`src/rtl/rank_sort_stream.sv`:
```
// Streaming stable rank-count sorter: loads N words, ranks them one element per
// cycle, then emits them in order. Define SORT_INDEX_EN to add out_index.
module rank_sort_stream #(
  parameter int N     = 6,
  parameter int WIDTH = 8,
  localparam int IW   = $clog2(N)
) (
  input  logic             clk,
  input  logic             rst,
  input  logic             clear,
  input  logic             descending,
  input  logic             in_valid,
  output logic             in_ready,
  input  logic [WIDTH-1:0] in_data,
  output logic             out_valid,
  input  logic             out_ready,
  output logic [WIDTH-1:0] out_data,
  output logic             out_last,
`ifdef SORT_INDEX_EN
  output logic [IW-1:0]    out_index,
`endif
  output logic             busy
);

  localparam int CW = $clog2(N + 1);

  typedef enum logic [1:0] {S_LOAD, S_RANK, S_EMIT} state_t;

  state_t          state_q, state_d;
  logic [CW-1:0]   wr_q, wr_d, rd_q, rd_d, i_q, i_d;
  logic            dir_q, dir_d;
  logic            up_q;
  logic [WIDTH-1:0] ibuf_q [N];
  logic [WIDTH-1:0] obuf_q [N];
`ifdef SORT_INDEX_EN
  logic [IW-1:0]   oidx_q [N];
`endif
  logic            in_fire, out_fire;
  logic [IW-1:0]   i_idx, rd_idx, wr_idx, rank_w;

  function automatic logic precedes(input logic [WIDTH-1:0] a,
                                    input logic [WIDTH-1:0] b,
                                    input logic             dir);
    return dir ? (a > b) : (a < b);
  endfunction

  assign i_idx  = i_q[IW-1:0];
  assign rd_idx = rd_q[IW-1:0];
  assign wr_idx = wr_q[IW-1:0];

  // up_q keeps in_ready low until the first edge after reset release
  assign in_ready  = (state_q == S_LOAD) && up_q;
  assign out_valid = (state_q == S_EMIT);
  assign in_fire   = in_valid && in_ready && !clear;
  assign out_fire  = out_valid && out_ready && !clear;
  assign out_data  = out_valid ? obuf_q[rd_idx] : '0;
  assign out_last  = out_valid && (rd_q == CW'(N - 1));
  assign busy      = (state_q != S_LOAD) || (wr_q != '0);
`ifdef SORT_INDEX_EN
  assign out_index = out_valid ? oidx_q[rd_idx] : '0;
`endif

  // Ties count as preceding only for lower input positions, which makes the sort stable
  always_comb begin
    rank_w = '0;
    for (int j = 0; j < N; j++) begin
      if ((IW'(j) != i_idx) &&
          (precedes(ibuf_q[j], ibuf_q[i_idx], dir_q) ||
           ((ibuf_q[j] == ibuf_q[i_idx]) && (IW'(j) < i_idx))))
        rank_w = rank_w + IW'(1);
    end
  end

  always_comb begin
    state_d = state_q;
    wr_d    = wr_q;
    rd_d    = rd_q;
    i_d     = i_q;
    dir_d   = dir_q;
    if (clear) begin
      state_d = S_LOAD;
      wr_d    = '0;
      rd_d    = '0;
      i_d     = '0;
    end else begin
      unique case (state_q)
        S_LOAD: begin
          if (in_fire) begin
            if (wr_q == '0) dir_d = descending;
            if (wr_q == CW'(N - 1)) begin
              wr_d    = '0;
              state_d = S_RANK;
            end else begin
              wr_d = wr_q + CW'(1);
            end
          end
        end
        S_RANK: begin
          if (i_q == CW'(N - 1)) begin
            i_d     = '0;
            state_d = S_EMIT;
          end else begin
            i_d = i_q + CW'(1);
          end
        end
        S_EMIT: begin
          if (out_fire) begin
            if (rd_q == CW'(N - 1)) begin
              rd_d    = '0;
              state_d = S_LOAD;
            end else begin
              rd_d = rd_q + CW'(1);
            end
          end
        end
        default: state_d = S_LOAD;
      endcase
    end
  end

  always_ff @(posedge clk or posedge rst) begin
    if (rst) begin
      state_q <= S_LOAD;
      wr_q    <= '0;
      rd_q    <= '0;
      i_q     <= '0;
      dir_q   <= 1'b0;
      up_q    <= 1'b0;
    end else begin
      state_q <= state_d;
      wr_q    <= wr_d;
      rd_q    <= rd_d;
      i_q     <= i_d;
      dir_q   <= dir_d;
      up_q    <= 1'b1;
    end
  end

  // Storage carries no reset; reads are gated by the control state
  always_ff @(posedge clk) begin
    if (in_fire) ibuf_q[wr_idx] <= in_data;
    if ((state_q == S_RANK) && !clear) begin
      obuf_q[rank_w] <= ibuf_q[i_idx];
`ifdef SORT_INDEX_EN
      oidx_q[rank_w] <= i_idx;
`endif
    end
  end

endmodule

```
`config.mk`:
```
export PLATFORM = asap7
export DESIGN_NAME = rank_sort_stream
export DESIGN_NICKNAME = d
export VERILOG_FILES = /design/src/rtl/rank_sort_stream.sv
export SDC_FILE = /design/constraint.sdc
export NUM_CORES = 1
export LEC_CHECK = 0
export BUFFER_PORTS_ARGS = -buffer_cell BUFx4_ASAP7_75t_R
export CORE_ASPECT_RATIO = 0.7
export CORE_MARGIN = 1
export CORE_UTILIZATION = 63
export CORNER = TC
export DETAILED_ROUTE_END_ITERATION = 12
export HOLD_SLACK_MARGIN = 12.0
export MAX_ROUTING_LAYER = M5
export PLACE_DENSITY = 0.92
export SLEW_MARGIN = 10
export SYNTH_ARGS = -nofsm -noshare
export SYNTH_HDL_FRONTEND = slang
export SYNTH_SLANG_ARGS = --single-unit
```
`constraint.sdc`:
```
# times in ps, capacitances in fF
create_clock -name clk -period 923 [get_ports clk]
set_input_delay 46.15 -clock clk [delete_from_list [all_inputs] [get_ports clk]]
set_output_delay 46.15 -clock clk [all_outputs]
set_load 0.5 [all_outputs]
```
---- Word-level counts from Yosys, hierarchy flattened ----
Memory sizes are Yosys's and may differ from the RTL's.
Cells that the tools add are included.
operators by class
  equality and inequality tests ........... 21
  mux-type cells .......................... 35
  bitwise gates (word level) .............. 1
  $add $sub $neg .......................... 8
  reduce and logical (&&, ||, !) cells .... 41
  magnitude comparators ................... 18
operators by type and width
  kind                                                       count
  equality test 8 bit                                        6
  greater-than comparator 8 bit                              6
  less-than comparator 8 bit                                 6
  2-to-1 mux 3 bit                                           16
  adder 3 x 1 -> 3 bit, second input constant                8
  logical AND 1 bit                                          19
  2-to-1 mux 2 bit                                           6
  nonzero test 2 bit                                         6
  2-to-1 mux 1 bit                                           11
  equality test 3 bit, second input constant                 3
  != test 3 x 2 -> 1 bit, second input constant              3
  2-to-1 mux 8 bit                                           1
  logical OR 1 bit                                           7
  less-than comparator 1 x 3 -> 1 bit, first input constant  2
  less-than comparator 2 x 3 -> 1 bit, first input constant  2
  less-than comparator 3 bit, first input constant           2
  != test 2 x 3 -> 1 bit, first input constant               2
  != test 3 bit, first input constant                        2
  != test 3 bit, second input constant                       2
  one-hot mux 2 bit (3 select lines)                         1
  nonzero test 3 bit                                         2
  AND reduction 5 bit                                        1
  AND reduction 2 bit                                        2
  AND reduction 4 bit                                        1
  other kinds (7)                                            7
storage, ports and cells
  memory bits (writable) .................. 96
  output and inout port bits .............. 12
  bits in registers ....................... 13
  logic and storage cells ................. 132
  memories ................................ 2
  bits of input ports ..................... 14
memories
  memory  depth  bits a word  read ports  clocked after Yosys merged registers in  wr ports  line  text
  ibuf_q  6      8            7           0                                        1         33    logic [WIDTH-1:0] ibuf_q [N];
  obuf_q  6      8            1           0                                        1         34    logic [WIDTH-1:0] obuf_q [N];

---- Depth between registers and ports, before layout ----
Gate-level depths: netlist of the first run.
An unclocked memory read counts as a cell.
  word-level depth ........................ 16
  mapped depth ............................ 27
  gate-level depth less buffers ........... 21

---- Worst setup path after synthesis of the first run ----
OpenSTA, ideal clock, no wires.
  path type ............................... reg2reg
  from .................................... register i_q[0] (netlist: i_idx[0])
  to ...................................... memory obuf_q[2][6]
  path buffers ............................ 6
  stages on the path, launching flop included .. 28
  clock period less this slack ............ 843.1 ps
  required time ........................... 905.3 ps
  data arrival time ....................... 825.4 ps
  setup time .............................. 17.7 ps
  setup slack ............................. 79.9 ps
  path through ............................ DFFASRHQNx1 > BUFx6f > AND2x2 > AO211x2 > AO222x2 > NAND2x2 > BUFx6f > NOR2x1 > OR4x1 > OA211x2 > AOI211x1 > XNOR2x2 > XNOR2x1 > BUFx3 > XNOR2x2 > OR2x2 > FAx1 > INVx1 > OR3x1 > BUFx2 > INVx1 > NAND2x1 > OR3x1 > AND4x1 > BUFx6f > BUFx6f > NAND2x1 > OA21x2
on the way
  word-level cells in the longest chain between the ends .. 16
  elaborated cells on any way between the ends .. 66
  classes of those cells .................. 5 x add/sub; 18 x order compare; 11 x eq/ne; 12 x mux; 19 x reduce/logical; 1 x memory
ends and longest elaborated chain
  element                                                   line    text
  start, declared                                           30      logic [CW-1:0] wr_q, wr_d, rd_q, rd_d, i_q, i_d;
  start signal, assigned                                    133     i_q <= i_d;
  memory read (6 x 8 bit)                                   -
  less-than comparator 8 bit, or another cell as far along  44      return dir ? (a > b) : (a < b);
  2-to-1 mux 1 bit or logical AND 1 bit (tied branches)     44, 69
  logical OR 1 bit                                          68      (precedes(ibuf_q[j], ibuf_q[i_idx], dir_q) ||
  logical AND 1 bit                                         67      if ((IW'(j) != i_idx) &&
  2-to-1 mux 1 bit                                          67
  adder 3 x 1 -> 3 bit                                      70      rank_w = rank_w + IW'(1);
  2-to-1 mux 3 bit                                          67
  adder 3 x 1 -> 3 bit                                      70
  2-to-1 mux 3 bit                                          67
  adder 3 x 1 -> 3 bit                                      70
  2-to-1 mux 3 bit                                          67
  adder 3 x 1 -> 3 bit                                      70
  2-to-1 mux 3 bit                                          67
  adder 3 x 1 -> 3 bit                                      70
  2-to-1 mux 3 bit                                          67
  end, declared                                             34
Several ways; a longest one is shown, not always the timed one.

---- Worst setup path in the final report of the first run ----
  from .................................... register i_q[1] (netlist: i_idx[1])
  to ...................................... memory obuf_q[2][2]
Same word-level chain as after synthesis.

==> metrics.md, run 1 <==
| Metric | Value |
|---|---|
| Post-synth ARST share | 0.104 |
| Post-DR wirelength/cell | 2.37 um |
| Hold Vio Cnt, Final | 0 |
| Syn Area/Cell | 0.127 um2 |
| Inst Count DP | ~1,000 |
| WL final | 2.50 mm |
| Maximum clock frequency | about 1100 MHz |
| Synthesis-to-layout area growth | 6.21% |
| Reg clk slew, reported paths | about 15 ps |
| Ports | 26 |
| Row cnt | between 40 and 50 |
| First-pass GRT wire length | about 3.8 mm |
| Post-DP HPWL | between 1.5 and 2 mm |
| Pwr Density | roughly 4600 nW/um2 |
| Vias | ~8,800 |
| Core area | around 190 um2 |
| Slowest CP cell | DFFASRHQNx1 |
| Status | completed |
| CTS buffer count | 17 |
| Slew @ Worst Pin | 199 ps |
| Commonest non-fill, non-tap cell in the layout | DFFHQNx1 |
| Slew margin rel. | 0.378 |
| M4 WL | 369 um |
| Die Span Y | between 10 and 15 um |
| Layout cell share with drive strength beyond 1 | 0.334 |
| CP Capture Type | flip-flop |
| Fin crit share | 0.991 |
| Register Area | 37.6 um2 |
| # fillers | 869 |
| Clock Latency Late Sink | ~86 ps |
| Buffers on Ports | 25 |
| Number of diodes | 0 |
| HP Class | input port to flip-flop |
| # Max-Cap Violations | 0 |
| Root Driver | BUFx4 |
| Final Util | 0.681 |
| Initial core utilization | 0.641 |
| DRT Pass-1 Iters | 4 |
| Mapped Cells | 935 |
| DRT M2 WL | ~900 um |
| Routed wl M3 | between 1 and 1.5 mm |
| Routability cong. | about 0.66 |
| Critical Path Max Stage Delay | a little under 70 ps |
| Clock sink count | between 100 and 150 |
| DRC viols | 0 |
| Post-synth cell types | between 40 and 50 |
| Peak VDD IR | approximately 2.4 mV |
| WP data arrival | just under 1000 ps |
| Clock Path Buffers | 2 |
| Vias in the first global route | 7,472 |
| Max-slew violation count | 0 |
| Final Skew | a little over 7 ps |
| FF-to-FF Start | i_idx[1]$_DFFE_PP0P_ |
| Gr ovfl total | 0 |
| Startpoint types | flip-flop |
| Post-DRT Antenna Nets | 0 |
| Final cell count without fillers | around 1,100 |
| Critical Path Source | i_idx[1]$_DFFE_PP0P_ |
| Crit path cell chain | BUFx6f > AND2x2 > AO21x1 > AO222x2 > AO21x1 > AO22x1 > OR4x1 > OA211x2 > AOI211x1 > XNOR2x2 > XNOR2x1 > BUFx3 > OR2x2 > FAx1 > BUFx3 > OR3x1 > OR2x2 > OR3x1 > AND4x1 > NAND2x1 > OA21x2 |
| Die area | between 200 and 250 um2 |
| Final Critical Period | 914 ps |
| LEAKAGE | ~120 nW |
| Starting DRC count in detailed routing | 236 |
| Nets | about 980 |
| Area of the multi-input gates | a little over 70 um2 |
| Most frequent cells in the layout | 112 x DFFHQNx1, 83 x NAND2x1, 83 x NOR2x1 |
| Min-delay src | in_data[7] |
| Yosys reg bits | 125 |
| H-tree levels | 4 |
| Synth Cell Area | around 120 um2 |
| Largest net degree at the start of global routing | 48 |
| Setup Viol. Count Final | 0 |
| Critical Path RT | between 900 and 1000 ps |
| Seq/Total Area, Yosys | 0.316 |
| CTS tree | done |
| All-Layer GR Usage | 0.157 |
| Vias per inst | between 8 and 9 |
| Width of the die | approximately 18 um |
| Type of the worst setup path | flip-flop to flip-flop |
| Ys flop type | DFFHQNx1 |
| Crit-path max FO | 47 |
| Synth Warn # | 1 |
## synth_stat cells, types with 5 or more instances
master | n | area (um2)
INVx1 | 80 | 3.50
OA31x2 | 12 | 2.62
AOI211x1 | 8 | 1.40
DFFASRHQNx1 | 13 | 4.93
BUFx6f | 13 | 1.90
NAND2x1 | 83 | 7.26
BUFx3 | 11 | 0.962
AND3x1 | 27 | 2.36
OR3x1 | 57 | 4.99
OR2x2 | 12 | 1.05
AO32x1 | 7 | 0.816
OA21x2 | 80 | 8.16
NOR2x1 | 83 | 7.26
AOI21x1 | 10 | 1.17
AND4x1 | 9 | 0.919
NOR3x1 | 5 | 0.802
MAJx2 | 11 | 1.44
AO21x1 | 82 | 7.17
XNOR2x1 | 11 | 1.92
OAI21x1 | 15 | 1.75
AO31x2 | 5 | 1.17
BUFx2 | 34 | 2.48
XNOR2x2 | 26 | 4.17
AND2x2 | 19 | 1.66
DFFHQNx1 | 112 | 32.7
OR4x1 | 13 | 1.33
OA211x2 | 49 | 5.72
## through the flow
| stage | area, um2 | setup WS, ps | total power, mW | hold WS, ps | TNS [ps] |
|---|---|---|---|---|---|
| 4_1_cts | 126 | 13.1 | 0.568 | 12.3 | 0 |
| 3_3_place_gp | 120 | 35.3 | 0.392 | 50.6 | 0 |
| 6_report | 126 | 8.72 | 0.580 | 16.4 | 0 |
| 3_5_place_dp | 120 | 13.5 | 0.395 | 50.6 | 0 |
| 5_1_grt | 126 | -2.39 | 0.593 | 12.2 | -3.37 |
| 2_1_floorplan | 120 | 79.9 | 0.386 | 43.1 | 0 |
## final cells by class
cell class	instances	share of cell area
clock buffers	26	0.0370
clock inverters	6	0.00439
inverters	82	0.0287
multi-input cells	667	0.570
flip-flops and latches	125	0.298
well taps	84	0.0194
tie cells	14	0.00485
repair buffers	53	0.0383
## final timing paths
kind | end | slack, ps | cells past startpoint
min in group asynchronous | up_q$_DFF_PP0_ | 28 | 4
min | ibuf_q[6][7]$_DFFE_PP_ | 16 | 3
max in group asynchronous | dir_q$_DFFE_PP0P_ | 863 | 4
max reg2reg | obuf_q[2][2]$_DFFE_PP_ | 9 | 21
min reg2reg | obuf_q[5][2]$_DFFE_PP_ | 51 | 1
max | obuf_q[2][2]$_DFFE_PP_ | 9 | 21
## report_power, final
group	internal, mW	leakage, nW	switching [mW]
Clock	0.106	7.50	0.0689
Combinational	0.0970	81.2	0.122
Sequential	0.170	26.5	0.0158
## state kept, by name, indices dropped and copies added (netlist names)
name / count
dir_q: 1
i_idx: 3
ibuf_q: 64
obuf_q: 48
rd_idx: 3
state_q: 2
up_q: 1
wr_idx: 3
## repair_timing
action | CTS | global route
setup buffers | 0 | 2
resized for setup | 0 | 1
endpoints found under the hold margin | 82 | 23
hold buffers | 15 | 4
setup endpoints to repair | 0 | 16
## routing by layer
metal,track usage,up-vias,share of wire
M6,-,0,0
M5,0.0201,0,0.012
M2,0.308,4703,0.37
M7,-,-,0
M4,0.0319,43,0.15
M1,-,3291,-
M3,0.230,713,0.47
## critical path: cells and delay by family, from the launching register on
family,cells,cell delay [ps]
simple gates,8,340
compound gates,7,240
buf+inv,3,96
xor+xnor,2,68
flops,1,68
fa+ha+maj,1,53
## cells by family after synthesis
logic type,after synthesis,share of synthesized area
AOI/OAI and AO/OA,295,0.289
xor gates and xnor gates,37,0.0512
adders and majority gates,12,0.0139
buffers and inverters,142,0.0786
DFF,125,0.316
other,1,0.000368
and+or+nand+nor,323,0.251
(Power assumes the default switching activity.)
==> run 2: changes to the inputs <==
- BUFFER_PORTS_ARGS: -buffer_cell BUFx4_ASAP7_75t_R -> -buffer_cell BUFx2_ASAP7_75t_R
==> run 2 against run 1 <==
  * Setup slack worse by 3.1 ps
  * Global-route usage up 0.051 points
  * Critical endpoint unchanged
  * Total power is 0.22% lower
  * Die area unchanged
  * Worst hold slack worse by 0.28 ps
  * Highest routed layer unchanged
==> metrics.md, run 2 (synthesis results as in run 1) <==
| Metric | Value |
|---|---|
| Biggest register | ibuf_q |
| Final Util | 0.681 (about the same) |
| H-tree levels | 4 (unchanged) |
| Critical Path RT | 994 ps (about the same) |
| Nets | 982 (+0.72%) |
| # Max-Cap Violations | 0 (unchanged) |
| Setup WS pre-CTS | 19.1 ps (+5.56 ps) |
| CTS buffer count | 17 (unchanged) |
| Peak VDD IR | 3.49 mV (+45%) |
| WP data arrival | 989 ps (+4 ps) |
| Sum of negative setup slack | 0 ps (unchanged) |
| All-Layer GR Usage | 0.158 (+0.000511) |
| CP Capture Type | flip-flop |
| Vias per inst | 8.33 (+0.65%) |
| Vias | 8,865 (+1.3%) |
| WL final | 2.51 mm (+0.12%) |
| Hold Crit Depth | 4 (+1) |
| Die Span Y | 13.5 um (unchanged) |
| Starting DRC count in detailed routing | 287 (+22%) |
| Crit Reg-Reg Endpoint | obuf_q[2][2]$_DFFE_PP_ |
| Hold Vio Cnt, Final | 0 (unchanged) |
| Number of diodes | 0 (unchanged) |
| PnR worst setup slack | 5.59 ps (-3.13 ps) |
| Most frequent cells in the layout | 112 x DFFHQNx1, 83 x NAND2x1, 83 x NOR2x1 |
| First-pass GRT wire length | 3.86 mm (+0.73%) |
| Post-route cell area | 126 um2 (about the same) |
| Core area | 186 um2 (unchanged) |
| Largest net degree at the start of global routing | 48 (unchanged) |
| Final cell count without fillers | 1,064 (+0.66%) |
| Startpoint types | flip-flop |
| DRT Pass-1 Iters | 4 (unchanged) |
| Clock Path Buffers | 2 (unchanged) |
| Crit-path max FO | 47 (unchanged) |
| Reg-to-reg slack, setup | 6 ps (-3 ps) |
| Layout cell share with drive strength beyond 1 | 0.338 (+0.00374) |
| Critical Path Source | i_idx[1]$_DFFE_PP0P_ |
| Min-delay src | clear |
| Gr ovfl total | 0 (unchanged) |
| Die area | 249 um2 (unchanged) |
| Fin crit share | 0.994 (+0.00340) |
| Vias in the first global route | 7,609 (+1.8%) |
| Clock sink count | 125 (unchanged) |
| Max-slew violation count | 0 (unchanged) |
| Setup Viol. Count Final | 0 (unchanged) |
| DRC viols | 0 (unchanged) |
| Number of flip-flops in the largest register | 64 (unchanged) |
| PnR Total Power | 0.578 mW (-0.22%) |
| Commonest non-fill, non-tap cell in the layout | DFFHQNx1 |
| Reg clk slew, reported paths | 16 ps (about the same) |
| Row cnt | 42 (unchanged) |
| Final Skew | 6.21 ps (-0.962 ps) |
| CTS tree | done |
| Pwr Density | 4570 nW/um2 (-0.29%) |
| Placement Cell Area | 119 um2 (-0.66%) |
| FF-to-FF Start | i_idx[1]$_DFFE_PP0P_ |
| Final Critical Period | 917 ps (+3.13 ps) |
| Reg2Reg Depth | 21 (unchanged) |
| Hold Path End | i_idx[2]$_DFFE_PP0P_ |
| Slew @ Worst Pin | 196 ps (-2.71 ps) |
| Initial core utilization | 0.641 (unchanged) |
| Post-DR wirelength/cell | 2.35 um (-0.54%) |
| Root Driver | BUFx4 |
| Hold slack | 16.1 ps (-0.277 ps) |
| Type of the worst setup path | flip-flop to flip-flop |
| Routability cong. | 0.668 (+1.4%) |
| HP Class | input port to flip-flop |
| Ports | 26 (unchanged) |
| Inst Count DP | 1,004 (unchanged) |
| Post-DRT Antenna Nets | 0 (unchanged) |
| Synthesis-to-layout area growth | 6.29% (about the same) |
| Maximum clock frequency | 1090 MHz (-0.34%) |
| Buffers on Ports | 25 (unchanged) |
| Slew margin rel. | 0.387 (+0.00847) |
| Top flop regs | ibuf_q (64), obuf_q (48) |
| LEAKAGE | 114 nW (-1.4%) |
| Post-DP HPWL | 1.77 mm (-0.17%) |
| Status | completed |
| Width of the die | 18.4 um (unchanged) |
| Clock Latency Late Sink | 86 ps (about the same) |
run 2: cell types whose count changed in the layout (fill, tap and decap cells not counted), sizes merged:
| cell | before | now |
|---|---|---|
| INV | 88 | 92 |
| BUF | 79 | 80 |
| CKINVDC | 0 | 2 |
run 2: layout make-up:
cell class                 instances  area (um2)
inverter                          82        3.63
tie                               14       0.612
tap                               84        2.45
clock buffer                      20        3.98
timing repair buffer              60        4.56
multi-input combinational        667        72.0
sequential                       125        37.6
clock inverter                    12        1.63
fill                             848        59.1
run 2: worst max-delay path: stages, from the launching register on:
cell         delay, ps
DFFASRHQNx1         68
BUFx6f              42
AND2x2              39
AO21x1              24
AO222x2             62
AO21x1              30
AO22x1              36
OR4x1               52
OA211x2             37
AOI211x1            25
XNOR2x2             43
XNOR2x1             23
BUFx3               31
OR2x2               31
FAx1                57
BUFx3               28
OR3x1               58
OR2x2               40
OR3x1               31
AND4x1              64
NAND2x1             31
OA21x2              27
run 2: power by group:
| part | internal (mW) | leakage, nW | switching (mW) | total (mW) |
|---|---|---|---|---|
| logic | 0.0967 | 79.6 | 0.122 | 0.218 |
| clock network | 0.0970 | 7.46 | 0.0771 | 0.174 |
| registers | 0.170 | 26.5 | 0.0158 | 0.186 |
run 2: how the worst max path moves through the flow:
stage / end / slack (ps) / cells after the start
after floorplan: obuf_q[2][6]$_DFFE_PP_ / 80 / 27
after global placement: obuf_q[4][0]$_DFFE_PP_ / 37 / 21
after detailed placement: obuf_q[2][7]$_DFFE_PP_ / 19 / 20
after CTS: obuf_q[2][2]$_DFFE_PP_ / 11 / 20
after global routing: obuf_q[2][2]$_DFFE_PP_ / -4 / 21
final: obuf_q[2][2]$_DFFE_PP_ / 6 / 21
run 2: timing repair:
item,CTS,global route
resized for setup,0,0
endpoints found under the hold margin,83,23
hold buffers,22,4
endpoints found under the setup margin,0,16
setup buffers,0,2
run 2: per-layer routing:
layer | up-vias | track usage | wire, um
M7 | - | - | 0
M6 | 0 | - | 0
M5 | 0 | 0.0181 | 27
M4 | 42 | 0.0388 | 357
M3 | 746 | 0.233 | 1180
M2 | 4765 | 0.302 | 942
M1 | 3312 | - | -
==> run 3: changes to the inputs <==
- CORE_UTILIZATION: 63 -> 60
- PLACE_DENSITY: 0.92 -> 0.88
==> run 3 against run 2 <==
  * Setup slack gained 24 ps
  * Critical path type unchanged
  * Sequential power is essentially flat
  * Flip-flop and latch count is the same
  * Total power grew 3.2%
==> metrics.md, run 3 (synthesis results as in run 1) <==
| Metric | Value |
|---|---|
| Post-DRT Antenna Nets | 0 (unchanged) |
| Crit-path max FO | 18 (-62%) |
| Ports | 26 (unchanged) |
| Routability cong. | 0.674 (+0.82%) |
| Largest net degree at the start of global routing | 48 (unchanged) |
| Row cnt | 43 (+2.4%) |
| Hold Crit Depth | 5 (+1) |
| PnR worst setup slack | 29.7 ps (+24.1 ps) |
| Starting DRC count in detailed routing | 232 (-19%) |
| Hold slack | 15.2 ps (-0.899 ps) |
| Slew margin rel. | 0.392 (+0.00534) |
| Final Util | 0.652 (-0.0292) |
| Clock sink count | 125 (unchanged) |
| Setup WS pre-CTS | 2.79 ps (-16.3 ps) |
| Most frequent cells in the layout | 112 x DFFHQNx1, 83 x NAND2x1, 83 x NOR2x1 |
| Synthesis-to-layout area growth | 6.90% |
| Die Span Y | 13.8 um (+2.1%) |
| Maximum clock frequency | 1120 MHz (+2.7%) |
| Biggest register | ibuf_q |
| H-tree levels | 4 (unchanged) |
| CTS tree | done |
| Final Critical Period | 893 ps (-24.1 ps) |
| Hold Vio Cnt, Final | 0 (unchanged) |
| Reg-to-reg slack, setup | 30 ps (+24 ps) |
| Vias | 8,747 (-1.3%) |
| LEAKAGE | 115 nW (+1.3%) |
| Root Driver | BUFx4 |
| WL final | 2.50 mm (-0.28%) |
| Number of diodes | 0 (unchanged) |
| Initial core utilization | 0.610 (-0.0310) |
| Gr ovfl total | 0 (unchanged) |
| Post-DR wirelength/cell | 2.34 um (-0.56%) |
| Commonest non-fill, non-tap cell in the layout | DFFHQNx1 |
| # fillers | 924 (+9.0%) |
| Die area | 259 um2 (+4.4%) |
| Crit path cell chain | INVx3 > OA211x2 > OA21x2 > OR2x2 > XNOR2x2 > OR4x1 > OA211x2 > AOI211x1 > XNOR2x2 > XNOR2x1 > BUFx3 > OR2x2 > FAx1 > BUFx3 > INVx1 > OR3x1 > INVx1 > AND3x1 > NAND2x1 > AND4x2 > OA21x2 |
| Unrepaired setup endpoints after global routing | no |
| Reg clk slew, reported paths | 15 ps (about the same) |
| Top flop regs | ibuf_q (64), obuf_q (48) |
| Critical Path Max Stage Delay | 92 ps (+23 ps) |
| Setup Viol. Count Final | 0 (unchanged) |
| Buffers on Ports | 25 (unchanged) |
| Number of flip-flops in the largest register | 64 (unchanged) |
| Min-delay src | out_ready |
| Slew @ Worst Pin | 195 ps (-1.71 ps) |
| Register Area | 37.6 um2 (unchanged) |
| Layout cell share with drive strength beyond 1 | 0.340 (+0.00271) |
| Type of the worst setup path | flip-flop to flip-flop |
| Final Skew | 6.55 ps (+0.340 ps) |
| Clock Path Buffers | 2 (unchanged) |
| Critical Path RT | 993 ps (about the same) |
| Fin crit share | 0.968 (-0.0262) |
| Peak VDD IR | 2.48 mV (-29%) |
| Area of the multi-input gates | 72.0 um2 (about the same) |
| CTS buffer count | 17 (unchanged) |
| Vias in the first global route | 7,585 (-0.32%) |
| Worst path bufs/invs | 5 (+2) |
| All-Layer GR Usage | 0.151 (-0.00658) |
| Status | completed |
| Slowest CP cell | DFFASRHQNx1 |
| Post-route cell area | 127 um2 (+0.58%) |
| Reg2Reg Depth | 21 (unchanged) |
| Width of the die | 18.8 um (+2.2%) |
| Placement Cell Area | 119 um2 (+0.12%) |
| PnR Total Power | 0.597 mW (+3.2%) |
| First-pass GRT wire length | 3.88 mm (+0.54%) |
| Nets | 983 (+0.10%) |
| Final cell count without fillers | 1,067 (+0.28%) |
| Clock Latency Late Sink | 86 ps (about the same) |
| Startpoint types | flip-flop |
| Crit Reg-Reg Endpoint | obuf_q[2][5]$_DFFE_PP_ |
| Core area | 195 um2 (+5.1%) |
| Max-slew violation count | 0 (unchanged) |
| Vias per inst | 8.20 (-1.6%) |
| FF-to-FF Start | i_idx[0]$_DFFE_PP0P_ |
| # Max-Cap Violations | 0 (unchanged) |
| HP Class | input port to flip-flop |
| Post-DP HPWL | 1.81 mm (+2.1%) |
| Sum of negative setup slack | 0 ps (unchanged) |
| WP data arrival | 964 ps (-25 ps) |
| Top Family by Delay on Critical Path | simple AND/OR/NAND/NOR gates |
| DRT Pass-1 Iters | 5 (+1) |
| DRC viols | 0 (unchanged) |
| Inst Count DP | 1,007 (+0.30%) |
| Pwr Density | 4690 nW/um2 (+2.6%) |
| Hold Path End | rd_idx[0]$_DFFE_PP0P_ |
| CP Capture Type | flip-flop |
run 3: changes by cell type in the layout (fill, tap and decap cells not counted), sizes merged:
| cell | change |
|---|---|
| BUF | +6 |
| INV | -4 |
| CKINVDC | -1 |
run 3: area by class of cell:
type / instances / area share
clock inverters: 7 / 0.00711
inverters: 82 / 0.0286
repair buffers: 61 / 0.0365
clock buffers: 25 / 0.0415
tie cells: 14 / 0.00482
multi-input cells: 667 / 0.566
flip-flops and latches: 125 / 0.296
well taps: 86 / 0.0197
run 3: worst max-delay path by stage:
stage,start,endpoint,cells past startpoint
floorplan,i_idx[0]$_DFFE_PP0P_,obuf_q[2][6]$_DFFE_PP_,27
global placement,i_idx[0]$_DFFE_PP0P_,obuf_q[2][7]$_DFFE_PP_,21
detailed placement,i_idx[0]$_DFFE_PP0P_,obuf_q[2][1]$_DFFE_PP_,21
CTS,i_idx[0]$_DFFE_PP0P_,obuf_q[2][5]$_DFFE_PP_,21
global route,i_idx[0]$_DFFE_PP0P_,obuf_q[2][5]$_DFFE_PP_,22
finish,i_idx[0]$_DFFE_PP0P_,obuf_q[2][5]$_DFFE_PP_,21
run 3: where the power goes:
| part | switching [mW] | internal, mW |
|---|---|---|
| registers | 0.0157 | 0.170 |
| logic | 0.120 | 0.0939 |
| clock network | 0.0738 | 0.123 |
| total | 0.209 | 0.388 |
run 3: repair_timing:
action                     CTS  global route
resized for setup            0             2
hold buffers                25             2
setup endpoints to repair    0            16
hold endpoints to repair    83            14
setup buffers                0             1
run 3: worst min-delay path, delay by kind of cell:
family	cells	cell delay, ps
AO/OA/AOI/OAI	1	11
AND/OR/NAND/NOR	1	16
buffers and inverters	3	41
run 3: layer usage:
metal,routed length (um),part of all wire,up-vias,track usage
M1,-,-,3308,-
M2,967,0.39,4714,0.296
M3,1140,0.46,685,0.212
M4,365,0.15,40,0.0422
M5,23,0.0092,0,0.0169
M6,0,0,0,-
M7,0,0,-,-
